--- src/rtl/collision_scanner.sv ---
// collision_scanner: snapshots entity positions each frame and scans dragon segments one per clock,
// producing collision levels and cooldown-gated single-cycle event pulses.
module collision_scanner #(
    parameter int NSEG     = 7,
    parameter int POSW     = 8,
    parameter int COOLDOWN = 30
) (
    input  logic                 clk,
    input  logic                 rst_n,
    input  logic                 frame_start,
    input  logic [POSW-1:0]      player_pos,
    input  logic [POSW-1:0]      sword_pos,
    input  logic                 sword_active,
    input  logic [POSW-1:0]      sheep_pos,
    input  logic [NSEG*POSW-1:0] seg_pos,
    input  logic [NSEG-1:0]      seg_active,
    output logic                 busy,
    output logic                 done,
    output logic                 player_hit,
    output logic                 sword_hit,
    output logic                 sheep_hit,
    output logic                 player_hurt_evt,
    output logic                 dragon_hit_evt,
    output logic                 dragon_heal_evt,
    output logic [((NSEG > 1) ? $clog2(NSEG) : 1)-1:0] hit_seg_idx
);
    localparam int IW = (NSEG > 1) ? $clog2(NSEG) : 1;
    localparam int CW = ($clog2(COOLDOWN + 1) > 0) ? $clog2(COOLDOWN + 1) : 1;

    typedef enum logic [1:0] {IDLE, SCAN, REPORT} state_t;

    state_t               state;
    logic [POSW-1:0]      player_q, sword_q, sheep_q;
    logic [NSEG*POSW-1:0] seg_q;
    logic [NSEG-1:0]      act_q;
    logic                 sword_act_q;
    logic [IW-1:0]        idx, acc_idx;
    logic                 acc_p, acc_s, acc_h;
    logic [2:0]           lvl_prev, lvl_new, evt;
    logic [CW-1:0]        cd [3];
    logic [POSW-1:0]      seg;
    logic                 hit_p, hit_s;

    // bit order for lvl/evt/cd: 0 = player/hurt, 1 = sword/hit, 2 = sheep/heal
    always_comb begin
        seg     = seg_q[idx*POSW +: POSW];
        hit_p   = act_q[idx] && seg == player_q;
        hit_s   = act_q[idx] && sword_act_q && seg == sword_q;
        lvl_new = {acc_h, acc_s, acc_p};
        for (int i = 0; i < 3; i++)
            evt[i] = lvl_new[i] & ~lvl_prev[i] & (cd[i] == '0);
    end

    always_ff @(posedge clk) begin
        if (!rst_n) begin
            state           <= IDLE;
            busy            <= 1'b0;
            done            <= 1'b0;
            player_hit      <= 1'b0;
            sword_hit       <= 1'b0;
            sheep_hit       <= 1'b0;
            player_hurt_evt <= 1'b0;
            dragon_hit_evt  <= 1'b0;
            dragon_heal_evt <= 1'b0;
            hit_seg_idx     <= '0;
            idx             <= '0;
            acc_idx         <= '0;
            acc_p           <= 1'b0;
            acc_s           <= 1'b0;
            acc_h           <= 1'b0;
            lvl_prev        <= '0;
            cd              <= '{default: '0};
        end else begin
            done            <= 1'b0;
            player_hurt_evt <= 1'b0;
            dragon_hit_evt  <= 1'b0;
            dragon_heal_evt <= 1'b0;
            case (state)
                IDLE: if (frame_start) begin
                    player_q    <= player_pos;
                    sword_q     <= sword_pos;
                    sheep_q     <= sheep_pos;
                    seg_q       <= seg_pos;
                    act_q       <= seg_active;
                    sword_act_q <= sword_active;
                    idx         <= '0;
                    acc_p       <= 1'b0;
                    acc_s       <= 1'b0;
                    acc_h       <= 1'b0;
                    busy        <= 1'b1;
                    state       <= SCAN;
                end
                SCAN: begin
                    acc_p <= acc_p | hit_p;
                    acc_s <= acc_s | hit_s;
                    if (hit_s && !acc_s)
                        acc_idx <= idx;
                    if (idx == '0)
                        acc_h <= act_q[0] && seg == sheep_q;
                    idx <= idx + 1'b1;
                    if (idx == IW'(NSEG - 1))
                        state <= REPORT;
                end
                REPORT: begin
                    {sheep_hit, sword_hit, player_hit}                 <= lvl_new;
                    {dragon_heal_evt, dragon_hit_evt, player_hurt_evt} <= evt;
                    if (acc_s)
                        hit_seg_idx <= acc_idx;
                    lvl_prev <= lvl_new;
                    for (int i = 0; i < 3; i++)
                        cd[i] <= evt[i] ? CW'(COOLDOWN) : (cd[i] != '0 ? cd[i] - 1'b1 : cd[i]);
                    done  <= 1'b1;
                    busy  <= 1'b0;
                    state <= IDLE;
                end
                default: state <= IDLE;
            endcase
        end
    end
endmodule

--- config.mk ---
export PLATFORM = asap7
export DESIGN_NAME = collision_scanner
export DESIGN_NICKNAME = d
export VERILOG_FILES = /design/src/rtl/collision_scanner.sv
export SDC_FILE = /design/constraint.sdc
export NUM_CORES = 1
export LEC_CHECK = 0
export ABC_AREA = 0
export ABC_CLOCK_PERIOD_IN_PS = 310
export BUFFER_PORTS_ARGS = -buffer_cell BUFx4_ASAP7_75t_R
export CORE_MARGIN = 1.2
export CORE_UTILIZATION = 25
export CORNER = BC
export CTS_BUF_LIST = BUFx4_ASAP7_75t_R
export CTS_CLUSTER_SIZE = 28
export DETAILED_ROUTE_END_ITERATION = 8
export PLACE_DENSITY_LB_ADDON = 0.25
export SLEW_MARGIN = 20
export SYNTH_ARGS = -nofsm -noshare
export SYNTH_HDL_FRONTEND = slang
export SYNTH_SLANG_ARGS = --single-unit
--- constraint.sdc ---
# times in ps, capacitances in fF
create_clock -name clk -period 310 [get_ports clk]
set_input_delay 0 -clock clk [delete_from_list [all_inputs] [get_ports clk]]
set_output_delay 0 -clock clk [all_outputs]
set_load 10 [all_outputs]
Word level (Yosys, flattened, before mapping)
Index checks and enable logic that the tools add are counted.
{"block": "op_classes", "reduce_logical": 30, "magnitude_cmp": 1, "n_shift": 1, "addsub": 4, "n_mux": 21, "bitwise": 11, "n_eq_ne": 9}
{"operator": "$shiftx A56 B7 Y8", "count": 1}
{"operator": "$mux W5", "count": 6}
{"operator": "$eq A8 B8 Y1", "count": 3}
{"operator": "$reduce_and A2 Y1", "count": 9}
{"operator": "$logic_not A5 Y1", "count": 3}
{"operator": "$reduce_bool A5 Y1", "count": 3}
{"operator": "$sub A5 B1 Y5 const B", "count": 3}
{"operator": "$reduce_bool A2 Y1", "count": 5}
{"operator": "$pmux W1 S2", "count": 4}
{"operator": "$and A1 B1 Y1", "count": 6}
{"operator": "$ne A2 B2 Y1 const B", "count": 3}
{"operator": "$pmux W3 S2", "count": 1}
{"operator": "$reduce_and A3 Y1", "count": 2}
{"operator": "$logic_and A1 B1 Y1", "count": 5}
{"operator": "$mux W1", "count": 5}
{"operator": "$lt A3 B4 Y1 const B", "count": 1}
{"operator": "$mux W2", "count": 2}
{"operator": "$pmux W2 S2", "count": 1}
{"operator": "$add A3 B1 Y3 const B", "count": 1}
{"operator": "$bmux W1 S3", "count": 1}
{"operator": "$eq A3 B3 Y1 const B", "count": 1}
{"operator": "$logic_not A3 Y1", "count": 1}
{"operator": "$mux W3", "count": 1}
{"operator": "$not A1 Y1", "count": 3}
{"operator": "5 further kinds", "count": 6}
{"block": "word_totals", "ff_bits": 128, "out_inout_bits": 11, "word_cells": 102}

Logic depth before layout (Yosys ltp)
Gate-level depths: netlist of run 1.
{"block": "logic_depth", "word_depth": 6, "ltp_mapped": 9, "depth_no_buf": 8}

Worst setup path after synthesis of run 1
Ideal clock, no wire load.
{"block": "synth_timing", "kind": "register -> register", "startpoint": "register idx[1]", "endpoint": "register acc_h", "t_arrival_ps": 234.9, "required_ps": 294.9, "slack_ps": 59.9, "setup_ps": 15.1, "synth_period_minus_slack_ps": 250.1, "path_stages_with_launch": 10, "cell_sequence": "DFFHQNx1 INVx2 BUFx4f BUFx3 AO21x1 OA211x2 XOR2x2 OR5x1 OR5x1 AOI21x1"}
{"block": "synth_between", "elab_chain_len": 5, "word_cells_on_any_way": 8, "cone_classes": "eq/ne: 2; shift: 1; mux: 2; reduce/logical: 3"}
{"item": "start, declared", "line_no": "37", "text": "logic [IW-1:0] idx, acc_idx;"}
{"item": "start signal, assigned", "line_no": "100", "text": "idx <= idx + 1'b1;"}
{"item": "$shiftx A56 B7 Y8", "line_no": "46", "text": "seg = seg_q[idx*POSW +: POSW];"}
{"item": "$eq A8 B8 Y1", "line_no": "99", "text": "acc_h <= act_q[0] && seg == sheep_q;"}
{"item": "$logic_and A1 B1 Y1", "line_no": "99"}
{"item": "$mux W1", "line_no": "98", "text": "if (idx == '0)"}
{"item": "$pmux W1 S2", "line_no": "78", "text": "case (state)"}
{"item": "end signal, assigned", "line_no": "99"}
{"item": "end, declared", "line_no": "38", "text": "logic acc_p, acc_s, acc_h;"}
Parallel ways exist; a longest one is shown, timed or not. The select of a mux whose other input is x is not followed.
A chain may end at the register's enable or synchronous reset.

Final worst setup path of run 1
Ends and elaborated chain as after synthesis.

==> results of run 1 <==
-- routing by layer --
metal,vias up,share of wire
M7,-,0
M6,0,0
M5,0,0.040
M4,78,0.056
M3,248,0.50
M2,3593,0.40
M1,2939,-
-- worst paths after layout --
path / from / to / slack [ps] / cells past startpoint
worst max register to register: idx[1] / acc_h / 35 / 9
worst max-delay path: idx[1] / acc_h / 35 / 9
worst min register to register: cd[9] / dragon_hit_evt / 45 / 1
worst min-delay path: seg_pos[22] / seg_q[22] / 6 / 6
-- through the flow --
| stage | hold slack, ps | area [sq um] | util | power [uW] | setup slack [ps] |
|---|---|---|---|---|---|
| finish | 5.662 | 123.0 | 0.3849 | 1744 | 35.09 |
| global route | 1.875 | 123.0 | 0.3849 | 1800 | 28.14 |
| CTS | -41.90 | 109.0 | 0.3413 | 1678 | 37.17 |
| detailed placement | 21.08 | 93.84 | 0.2937 | 1191 | 37.85 |
| global placement | 20.98 | 93.84 | 0.2937 | 1192 | 39.34 |
| floorplan | 2.607 | 81.08 | - | 1110 | 59.91 |
-- registers in the layout, indices dropped and copies added, names as in the netlist, 2 cells and up --
signal / cells
acc_idx: 3
act_q: 7
cd: 15
hit_seg_idx: 3
idx: 3
lvl_prev: 2
player_q: 8
seg_q: 56
sheep_q: 8
state: 2
sword_q: 8
-- synthesized netlist by cell type, types with 2 or more instances --
| cell | n |
|---|---|
| OR3x1 | 6 |
| OR4x1 | 4 |
| AND4x1 | 11 |
| AND2x2 | 35 |
| AND3x1 | 16 |
| BUFx3 | 5 |
| OR2x2 | 2 |
| OA21x2 | 20 |
| INVx2 | 2 |
| NOR2x1 | 105 |
| NAND2x1 | 13 |
| BUFx2 | 28 |
| XOR2x2 | 8 |
| XNOR2x2 | 13 |
| OA211x2 | 21 |
| OR5x1 | 4 |
| AO31x2 | 3 |
| AOI21x1 | 17 |
| OA222x2 | 7 |
| AO21x1 | 105 |
| DFFHQNx1 | 125 |
| INVx1 | 34 |
-- logic make-up (layout without fill, tap and decap cells) --
logic type,Yosys count,after routing,synth area share
xor+xnor,21,21,0.04154
compound gates,179,179,0.2291
flops,125,125,0.4496
buf+inv,72,541,0.05682
simple gates,199,199,0.2230
-- final cells by class --
cell class                      instances  area (sq um)  area share
Timing Repair Buffer                  473         38.02      0.3092
Clock inverter                         15         1.225    0.009960
Sequential cell                       125         36.45      0.2964
Multi-Input combinational cell        399         40.08      0.3259
Tap cell                              132         3.849     0.03130
Inverter                               36         1.604     0.01304
Clock buffer                           17         1.735     0.01411
-- power breakdown --
group	internal [uW]	leakage [uW]	switching [uW]
Sequential	723	0.0198	70.6
Clock	157	0.00217	261
Combinational	350	0.0535	181
Total	1230	0.0754	513
-- worst max-delay path: cells and delay by family, from the launching register on --
family                    cells  cell delay [ps]
DFF                           1               42
xor gates and xnor gates      1               21
buffers and inverters         1               31
and+or+nand+nor               3               90
AOI/OAI and AO/OA             4               74
==> flow_metrics.env, run 1 <==
export IMPL_insertion_delay_ps=58
export IMPL_syn_area_sq_um=81.08
export IMPL_instances_no_fill=1197
export IMPL_ys_async_sr_fraction=0
export IMPL_firstDrtPassIters=4
export IMPL_hp_class="primary input to flop"
export IMPL_wl_per_cell_um=1.759
export IMPL_grt_max_degree=41
export IMPL_die_y_um=20.41
export IMPL_die_w_um=20.41
export IMPL_final_max_slew_viol_count=0
export IMPL_period_needed_ps=274.9
export IMPL_peakVddDrop_uv=3649
export IMPL_num_vias=6858
export IMPL_finalCritPeriodShare=0.8868
export IMPL_synth_area_leaders="DFFHQNx1 (45%), AO21x1 (11%), NOR2x1 (11%), AND2x2 (3.8%), OA211x2 (3.0%)"
export IMPL_cts_root_buf="BUFx4"
export IMPL_hold_violations=0
export IMPL_num_rows=66
export IMPL_fmax_mhz=3638
export IMPL_ys_warn_count=1
export IMPL_fin_nets=1143
export IMPL_dieArea_sq_um=416.5
export IMPL_post_dp_hpwl_mm=1.382
export IMPL_drc=0
export IMPL_worstPathRequired_ps=356
export IMPL_drive_above_1_share=0.5822
export IMPL_place_inst=806
export IMPL_synth_cell_types=34
export IMPL_route_m4_wl_um=118
export IMPL_startpoint_type="flop"
export IMPL_synth_top_area_frac=0.4496
export IMPL_core_area_sq_um=319.5
export IMPL_cts_buffer_depth=2
export IMPL_grt_setup_unrepaired="false"
export IMPL_cts_resized=0
export IMPL_postSynthAreaPerCell_sq_um=0.1360
export IMPL_outcome="finished clean"
export IMPL_critPathMaxStageDelay_ps=42
export IMPL_cpMostUsedCell="OR5x1"
export IMPL_p_leak_uw=0.07544
export IMPL_ant_nets=0
export IMPL_yosysSeqAreaShare=0.4496
export IMPL_m3_length_mm=1.054
export IMPL_mostFrequentLayoutCell="BUFx2"
export IMPL_clkSinkCount=125
export IMPL_synth_top_cell_by_area="DFFHQNx1"
export IMPL_final_cell_mix="BUFx2 (359), DFFHQNx1 (125), BUFx4 (118)"
export IMPL_cts_buffers=17
export IMPL_start_util=0.2538
export IMPL_final_setup_skew_ps=5.305
export IMPL_port_buffers=101
export IMPL_cts_tree="done"
export IMPL_grtUsagem2=0.1252
export IMPL_top_usage_layer="M2"
export IMPL_setup_violations=0
export IMPL_htreeDepth=4
export IMPL_ys_ff_latch=125
export IMPL_end_kind="flop"
export IMPL_max_cap_violations=0
export IMPL_gr_usage_m4=0.02212
export IMPL_n_fill_cell=1503
export IMPL_syn_inst=596
export IMPL_ys_flop_type="DFFHQNx1"
export IMPL_worstPathArrival_ps=321
export IMPL_gp_congestion=0.5290
export IMPL_drtIter0Drc=146
export IMPL_syn2layout_area_growth_pct=51.66
export IMPL_cp_cell_sequence="BUFx3 > AND2x2 > AO21x1 > OA21x2 > OA211x2 > XOR2x2 > OR5x1 > OR5x1 > AOI21x1"
export IMPL_relSlewSlack=0.6242
export IMPL_synth_nets=687
export IMPL_grt_ovfl_total=0
export IMPL_worst_pin_slew_ps=120.3
export IMPL_slowest_stage="DFFHQNx1"
export IMPL_grt_usage=0.05699
export IMPL_critical_path_class="flop to flop"
export IMPL_cts_hold_fix_buffers=168
export IMPL_finalSetupTns_ps=0
export IMPL_critPathMaxFanout=32
export IMPL_grt_pass1_vias=5901
export IMPL_cts_setup_buffers=0
export IMPL_io_pins=102
export IMPL_powerDensity_nw_per_um2=14180
export IMPL_diodes=0
export IMPL_clk_pin_slew_worst_paths_ps=20
export IMPL_routed_wl_mm=2.106
export IMPL_vias_per_cell=5.729
export IMPL_m2_length_um=847
export IMPL_use_m3=0.1114
export IMPL_grt_pass1_wl_mm=2.934
No activity file was read; power rests on OpenSTA's default activity.
==> run 2, diff against run 1 <==
--- a/config.mk
+++ b/config.mk
@@ -5,7 +5,7 @@
 export SDC_FILE = /design/constraint.sdc
 export NUM_CORES = 1
 export LEC_CHECK = 0
-export ABC_AREA = 0
+export ABC_AREA = 1
 export ABC_CLOCK_PERIOD_IN_PS = 310
 export BUFFER_PORTS_ARGS = -buffer_cell BUFx4_ASAP7_75t_R
 export CORE_MARGIN = 1.2
@@ -14,7 +14,7 @@
 export CTS_BUF_LIST = BUFx4_ASAP7_75t_R
 export CTS_CLUSTER_SIZE = 28
 export DETAILED_ROUTE_END_ITERATION = 8
-export PLACE_DENSITY_LB_ADDON = 0.25
+export PLACE_DENSITY = 0.45
 export SLEW_MARGIN = 20
 export SYNTH_ARGS = -nofsm -noshare
 export SYNTH_HDL_FRONTEND = slang
==> run 2 against run 1 <==
Against the previous run: synthesized cell count rose by 27%; die area rose by 15%; clock skew rose by 0.89 ps; via count rose by 9.4%; sequential power rose by 5.7%; flip-flop and latch count did not move; combinational power rose by 31%; critical path depth rose by 4; register-to-register slack got worse by 3 ps; critical path type unchanged.
==> flow_metrics.env, run 2 <==
export IMPL_outcome="finished clean"
export IMPL_critPathMaxFanout=9
export IMPL_syn_area_sq_um=94.99
export IMPL_slowest_stage="DFFHQNx1"
export IMPL_drc=0
export IMPL_yosys_top_cells_count="NOR2x1 (158), DFFHQNx1 (125), AO21x1 (104)"
export IMPL_m3_length_mm=1.050
export IMPL_end_kind="flop"
export IMPL_synth_nets=847
export IMPL_ys_async_sr_fraction=0
export IMPL_p_leak_uw=0.08298
export IMPL_yosysSeqAreaShare=0.3837
export IMPL_cp_cell_sequence="INVx3 > NOR2x2 > NAND2x1 > NOR2x1 > NOR2x2 > NAND2x2 > NOR2x1 > NOR2x1 > NAND2x2 > NOR2x2 > NAND3x2 > OAI21x1 > AOI21x1"
export IMPL_critPathMaxStageDelay_ps=67
export IMPL_post_dp_hpwl_mm=1.602
export IMPL_grt_max_degree=55
export IMPL_route_m4_wl_um=94
export IMPL_period_needed_ps=278.2
export IMPL_worstPathArrival_ps=322
export IMPL_num_rows=71
export IMPL_syn_inst=756
export IMPL_final_cell_mix="BUFx2 (358), NOR2x1 (158), DFFHQNx1 (124)"
export IMPL_finalCritPeriodShare=0.8973
export IMPL_synth_top_cell_by_area="DFFHQNx1"
export IMPL_hp_class="primary input to flop"
export IMPL_grt_ovfl_total=0
export IMPL_clk_pin_slew_worst_paths_ps=20
export IMPL_ys_warn_count=1
export IMPL_p_clk_frac=0.234
export IMPL_grt_pass1_wl_mm=3.481
export IMPL_clkSinkCount=125
export IMPL_seqPwrFrac=0.419
export IMPL_gp_congestion=0.5457
export IMPL_num_vias=7500
export IMPL_power_uw=2002
export IMPL_syn2layout_area_growth_pct=44.80
export IMPL_routed_wl_mm=2.244
export IMPL_diodes=0
export IMPL_relSlewSlack=0.6397
export IMPL_vias_per_cell=5.507
export IMPL_htreeDepth=4
export IMPL_postSynthAreaPerCell_sq_um=0.1256
export IMPL_switching_power_uw=704.9
export IMPL_ant_nets=0
export IMPL_worst_pin_slew_ps=115.3
export IMPL_port_buffers=101
export IMPL_m2_length_mm=1.013
export IMPL_die_y_um=21.89
export IMPL_peakVddDrop_uv=3543
export IMPL_final_setup_skew_ps=6.193
export IMPL_switching_share=0.3520
export IMPL_die_w_um=21.89
export IMPL_dieArea_sq_um=479.3
export IMPL_cts_buffers=17
export IMPL_p_comb_frac=0.347
export IMPL_synth_area_leaders="DFFHQNx1 (38%), NOR2x1 (15%), AO21x1 (9.6%), OAI21x1 (3.9%), INVx1 (3.8%)"
export IMPL_max_cap_violations=0
export IMPL_grt_pass1_vias=6991
export IMPL_grt_usage=0.05670
export IMPL_finalSetupTns_ps=0
export IMPL_fmax_mhz=3595
export IMPL_insertion_delay_ps=59
export IMPL_cts_tree="done"
export IMPL_fin_nets=1298
export IMPL_largest_reg_flops=56
export IMPL_critical_path_class="flop to flop"
export IMPL_powerDensity_nw_per_um2=14560
export IMPL_worstPathRequired_ps=354
export IMPL_grt_setup_unrepaired="false"
export IMPL_p_int_uw=1297
export IMPL_hold_violations=0
export IMPL_drtIter0Drc=106
export IMPL_yosysMostFrequentCell="NOR2x1"
export IMPL_io_pins=102
export IMPL_mostFrequentLayoutCell="BUFx2"
export IMPL_synth_cell_types=36
export IMPL_final_max_slew_viol_count=0
export IMPL_n_fill_cell=1912
export IMPL_setup_violations=0
export IMPL_startpoint_type="flop"
export IMPL_regMostFlops="seg_q"
export IMPL_core_area_sq_um=372.7
export IMPL_reg_largest_list="seg_q x56, cd x15"
export IMPL_ys_ff_latch=125
export IMPL_firstDrtPassIters=3
export IMPL_cts_buffer_depth=2
export IMPL_cts_root_buf="BUFx4"
export IMPL_synth_top_area_frac=0.3837
export IMPL_top_layer_used="M5"
export IMPL_wl_per_cell_um=1.648
export IMPL_rrSetupSlack_ps=32
export IMPL_drive_above_1_share=0.4852
export IMPL_start_util=0.2549
export IMPL_ys_flop_type="DFFHQNx1"
-- run 2: changes by cell type after synthesis, sizes merged, moves of 14 or more --
cell,previous run,this run
NOR2,105,169
INV,36,89
NAND2,14,50
OAI21,1,32
OA211,21,3
NAND3,1,15
-- run 2: power groups by stage --
stage | clock network (uW) | registers [uW] | logic (uW)
2_1_floorplan | 0 | 846 | 464
6_report | 468 | 839 | 695
3_3_place_gp | 0 | 866 | 535
3_5_place_dp | 0 | 864 | 533
5_1_grt | 501 | 847 | 733
4_1_cts | 481 | 841 | 641
-- run 2: path summary, 6_finish.rpt --
| check | from | to | depth (start not counted) |
|---|---|---|---|
| worst max register to register | idx[1] | acc_idx[0] | 13 |
| worst max-delay path | idx[1] | acc_idx[0] | 13 |
| worst min register to register | acc_idx[1] | acc_idx[1] | 3 |
| worst min-delay path | frame_start | busy | 5 |
-- run 2: metal layers --
metal	track usage	vias up
M2	0.1327	3914
M5	0.01658	0
M3	0.1080	191
M4	0.01984	71
M7	0	-
M1	-	3324
M6	0	0
-- run 2: worst max-delay path, delay by kind of cell (launching register included) --
kind                   cells  cell delay [ps]
AND/OR/NAND/NOR           10              139
flip-flops                 1               67
AO/OA/AOI/OAI              2               19
buffers and inverters      1               34
-- run 2: cell families (layout without fill, tap and decap cells) --
family | Yosys count | in the layout | synth area share
compound gates | 196 | 196 | 0.2092
xor+xnor | 3 | 3 | 0.005065
buf+inv | 127 | 591 | 0.08396
flops | 125 | 125 | 0.3837
simple gates | 305 | 305 | 0.3180
-- run 2: repair_timing --
action | 4_1_cts | 5_1_grt
endpoints found under the hold margin | 120 | 120
hold buffers | 204 | 154
gates resized for setup | 0 | 0
endpoints found under the setup margin | 0 | 0
setup buffers | 0 | 0
-- run 2: cell type report --
cell class | instances | area, sq um | share of cell area
Sequential cell | 125 | 36.46 | 0.2651
Inverter | 89 | 4.097 | 0.02979
Multi-Input combinational cell | 504 | 50.68 | 0.3685
Clock buffer | 17 | 1.735 | 0.01261
Timing Repair Buffer | 470 | 37.60 | 0.2734
Clock inverter | 15 | 2.829 | 0.02056
Tap cell | 142 | 4.141 | 0.03010
-- run 2: through the flow --
step | hold slack (ps) | area [sq um] | util | setup WS (ps) | instances
after detailed placement | 21.10 | 106.9 | 0.2868 | 38.19 | 972
after floorplan | 3.579 | 94.99 | - | 79.10 | 756
after global routing | 1.090 | 137.5 | 0.3691 | 21.11 | 1362
final | 4.729 | 137.5 | 0.3691 | 31.84 | 1362
after global placement | 20.96 | 106.9 | 0.2868 | 42.03 | 972
after CTS | -44.41 | 126.3 | 0.3390 | 30.25 | 1208
==> run 3, diff against run 2 <==
--- a/config.mk
+++ b/config.mk
@@ -6,7 +6,7 @@
 export NUM_CORES = 1
 export LEC_CHECK = 0
 export ABC_AREA = 1
-export ABC_CLOCK_PERIOD_IN_PS = 310
+export ABC_CLOCK_PERIOD_IN_PS = 240
 export BUFFER_PORTS_ARGS = -buffer_cell BUFx4_ASAP7_75t_R
 export CORE_MARGIN = 1.2
 export CORE_UTILIZATION = 25
@@ -14,7 +14,7 @@
 export CTS_BUF_LIST = BUFx4_ASAP7_75t_R
 export CTS_CLUSTER_SIZE = 28
 export DETAILED_ROUTE_END_ITERATION = 8
-export PLACE_DENSITY = 0.45
+export PLACE_DENSITY = 0.47
 export SLEW_MARGIN = 20
 export SYNTH_ARGS = -nofsm -noshare
 export SYNTH_HDL_FRONTEND = slang
==> constraint.sdc (replaced) <==
# times in ps, capacitances in fF
create_clock -name clk -period 240 [get_ports clk]
set_input_delay 0 -clock clk [delete_from_list [all_inputs] [get_ports clk]]
set_output_delay 0 -clock clk [all_outputs]
set_load 10 [all_outputs]
==> run 3 against run 2 <==
Against the previous run: the run now ends with setup timing unresolved; first-iteration DRC count increased by 3.8%; clock skew is 1.6 ps lower; flip-flop and latch count unchanged; register-to-register slack got worse by 36 ps.
==> flow_metrics.env, run 3 (synthesized netlist as in run 2, its figures left out) <==
export IMPL_finalCritPeriodShare=1.017
export IMPL_grt_max_degree=32
export IMPL_die_y_um=21.89
export IMPL_fmax_mhz=4095
export IMPL_vias_per_cell=5.432
export IMPL_hold_path_end="cd[12]"
export IMPL_insertion_delay_ps=57
export IMPL_critPathMaxFanout=5
export IMPL_final_cell_mix="BUFx2 (356), NOR2x1 (156), DFFHQNx1 (124)"
export IMPL_cts_root_buf="BUFx4"
export IMPL_end_kind="flop"
export IMPL_min_path_cells=3
export IMPL_gp_congestion=0.5514
export IMPL_cts_buffer_depth=2
export IMPL_drc=0
export IMPL_core_area_sq_um=372.7
export IMPL_post_place_ws_ps=-2.386
export IMPL_num_rows=71
export IMPL_wl_per_cell_um=1.635
export IMPL_hold_violations=0
export IMPL_hp_start="rst_n"
export IMPL_worst_r2r_endpoint="acc_idx[0]"
export IMPL_hp_class="primary input to flop"
export IMPL_syn2layout_area_growth_pct=48.06
export IMPL_final_setup_skew_ps=4.574
export IMPL_fin_nets=1336
export IMPL_cts_tree="done"
export IMPL_instances_no_fill=1400
export IMPL_ff2ff_path_depth=14
export IMPL_clk_pin_slew_worst_paths_ps=19
export IMPL_io_pins=102
export IMPL_place_inst=993
export IMPL_worstPathArrival_ps=286
export IMPL_slowest_stage="DFFHQNx2"
export IMPL_grt_setup_unrepaired="true"
export IMPL_htreeDepth=4
export IMPL_die_w_um=21.89
export IMPL_p_leak_uw=0.08861
export IMPL_regMostFlops="seg_q"
export IMPL_reg_largest_list="seg_q x56, cd x15"
export IMPL_mostFrequentLayoutCell="BUFx2"
export IMPL_max_cap_violations=0
export IMPL_drtIter0Drc=110
export IMPL_reg2reg_from="idx[0]"
export IMPL_worstPathRequired_ps=282
export IMPL_outcome="finished with violations"
export IMPL_critical_path_class="flop to flop"
export IMPL_relSlewSlack=0.7806
export IMPL_num_vias=7605
export IMPL_clkSinkCount=125
export IMPL_fin_ws_ps=-4.172
export IMPL_post_dp_hpwl_mm=1.658
export IMPL_dieArea_sq_um=479.3
export IMPL_drive_above_1_share=0.5056
export IMPL_worst_pin_slew_ps=70.20
export IMPL_period_needed_ps=244.2
export IMPL_routed_wl_mm=2.289
export IMPL_cp_cell_sequence="BUFx6f > INVx6 > NOR2x2 > NAND2x2 > BUFx3 > BUFx3 > OAI22x1 > OAI21x1 > NOR2x1 > NAND2x1 > NOR2x2 > NAND3x2 > OAI21x1 > AOI21x1"
export IMPL_start_util=0.2549
export IMPL_grt_ovfl_total=0
export IMPL_final_max_slew_viol_count=0
export IMPL_finalSetupTns_ps=-13.10
export IMPL_startpoint_type="flop"
export IMPL_ant_nets=0
export IMPL_diodes=0
export IMPL_firstDrtPassIters=3
export IMPL_critPathMaxStageDelay_ps=49
export IMPL_grt_pass1_vias=7065
export IMPL_largest_reg_flops=56
export IMPL_n_fill_cell=1911
export IMPL_violations="setup timing"
export IMPL_rrSetupSlack_ps=-4
export IMPL_cts_buffers=17
export IMPL_powerDensity_nw_per_um2=18300
export IMPL_grt_usage=0.05655
export IMPL_grt_pass1_wl_mm=3.454
export IMPL_port_buffers=101
export IMPL_peakVddDrop_uv=4422
export IMPL_setup_violations=4
==> run 3: changes by cell type in the layout (fill, tap and decap cells not counted), sizes merged <==
cell / previous run / this run
CKINVDC: 6 / 1
BUF: 487 / 525
INV: 98 / 103
==> run 3: worst max path at each step <==
| stage | startpoint | to |
|---|---|---|
| 6_report | idx[0] | acc_idx[0] |
| 4_1_cts | idx[0] | acc_p |
| 3_3_place_gp | idx[0] | acc_idx[0] |
| 5_1_grt | idx[0] | acc_idx[0] |
| 3_5_place_dp | idx[0] | acc_idx[1] |
| 2_1_floorplan | idx[1] | acc_idx[0] |
==> run 3: critical path, delay by kind of cell (launching register included) <==
kind | cells | cell delay (ps)
and+or+nand+nor | 6 | 81
DFF | 1 | 49
AOI/OAI and AO/OA | 4 | 40
buffers and inverters | 4 | 56
==> run 3: repair_timing <==
action	4_1_cts	5_1_grt
gates resized for setup	13	0
endpoints found under the setup margin	4	6
hold buffers	210	146
cloned	2	0
hold endpoints to repair	120	120
pin swaps	14	5
setup buffers	15	2
==> run 3: report_power, final <==
part	internal, uW	leakage (uW)	switching, uW
clock	202	0.00214	336
sequential	965	0.0198	121
combinational	527	0.0666	423
==> run 3: layout make-up <==
class	instances	area, sq um	area share
flip-flops and latches	125	36.46	0.2593
multi-input cells	504	51.10	0.3634
clock inverters	15	1.400	0.009952
well taps	142	4.141	0.02944
clock buffers	17	1.735	0.01234
inverters	89	4.112	0.02923
repair buffers	508	41.68	0.2964
==> run 3: per-layer routing <==
layer	global-route usage	vias up	routed length [um]	part of all wire
M1	-	3399	-	-
M4	0.01928	61	95	0.042
M2	0.1264	3984	996	0.44
M3	0.1122	161	1124	0.49
M6	0	0	0	0
M5	0.01766	0	73	0.032
M7	0	-	0	0
==> run 3: stage by stage <==
stage | area, sq um | hold WS [ps] | utilization | power, uW
after floorplan | 94.99 | 3.579 | - | 1693
after global placement | 109.1 | 20.94 | 0.2927 | 1830
after detailed placement | 109.1 | 21.15 | 0.2927 | 1828
after CTS | 129.8 | -41.11 | 0.3482 | 2522
after global routing | 140.6 | 0.5241 | 0.3774 | 2665
final | 140.6 | 1.584 | 0.3774 | 2574
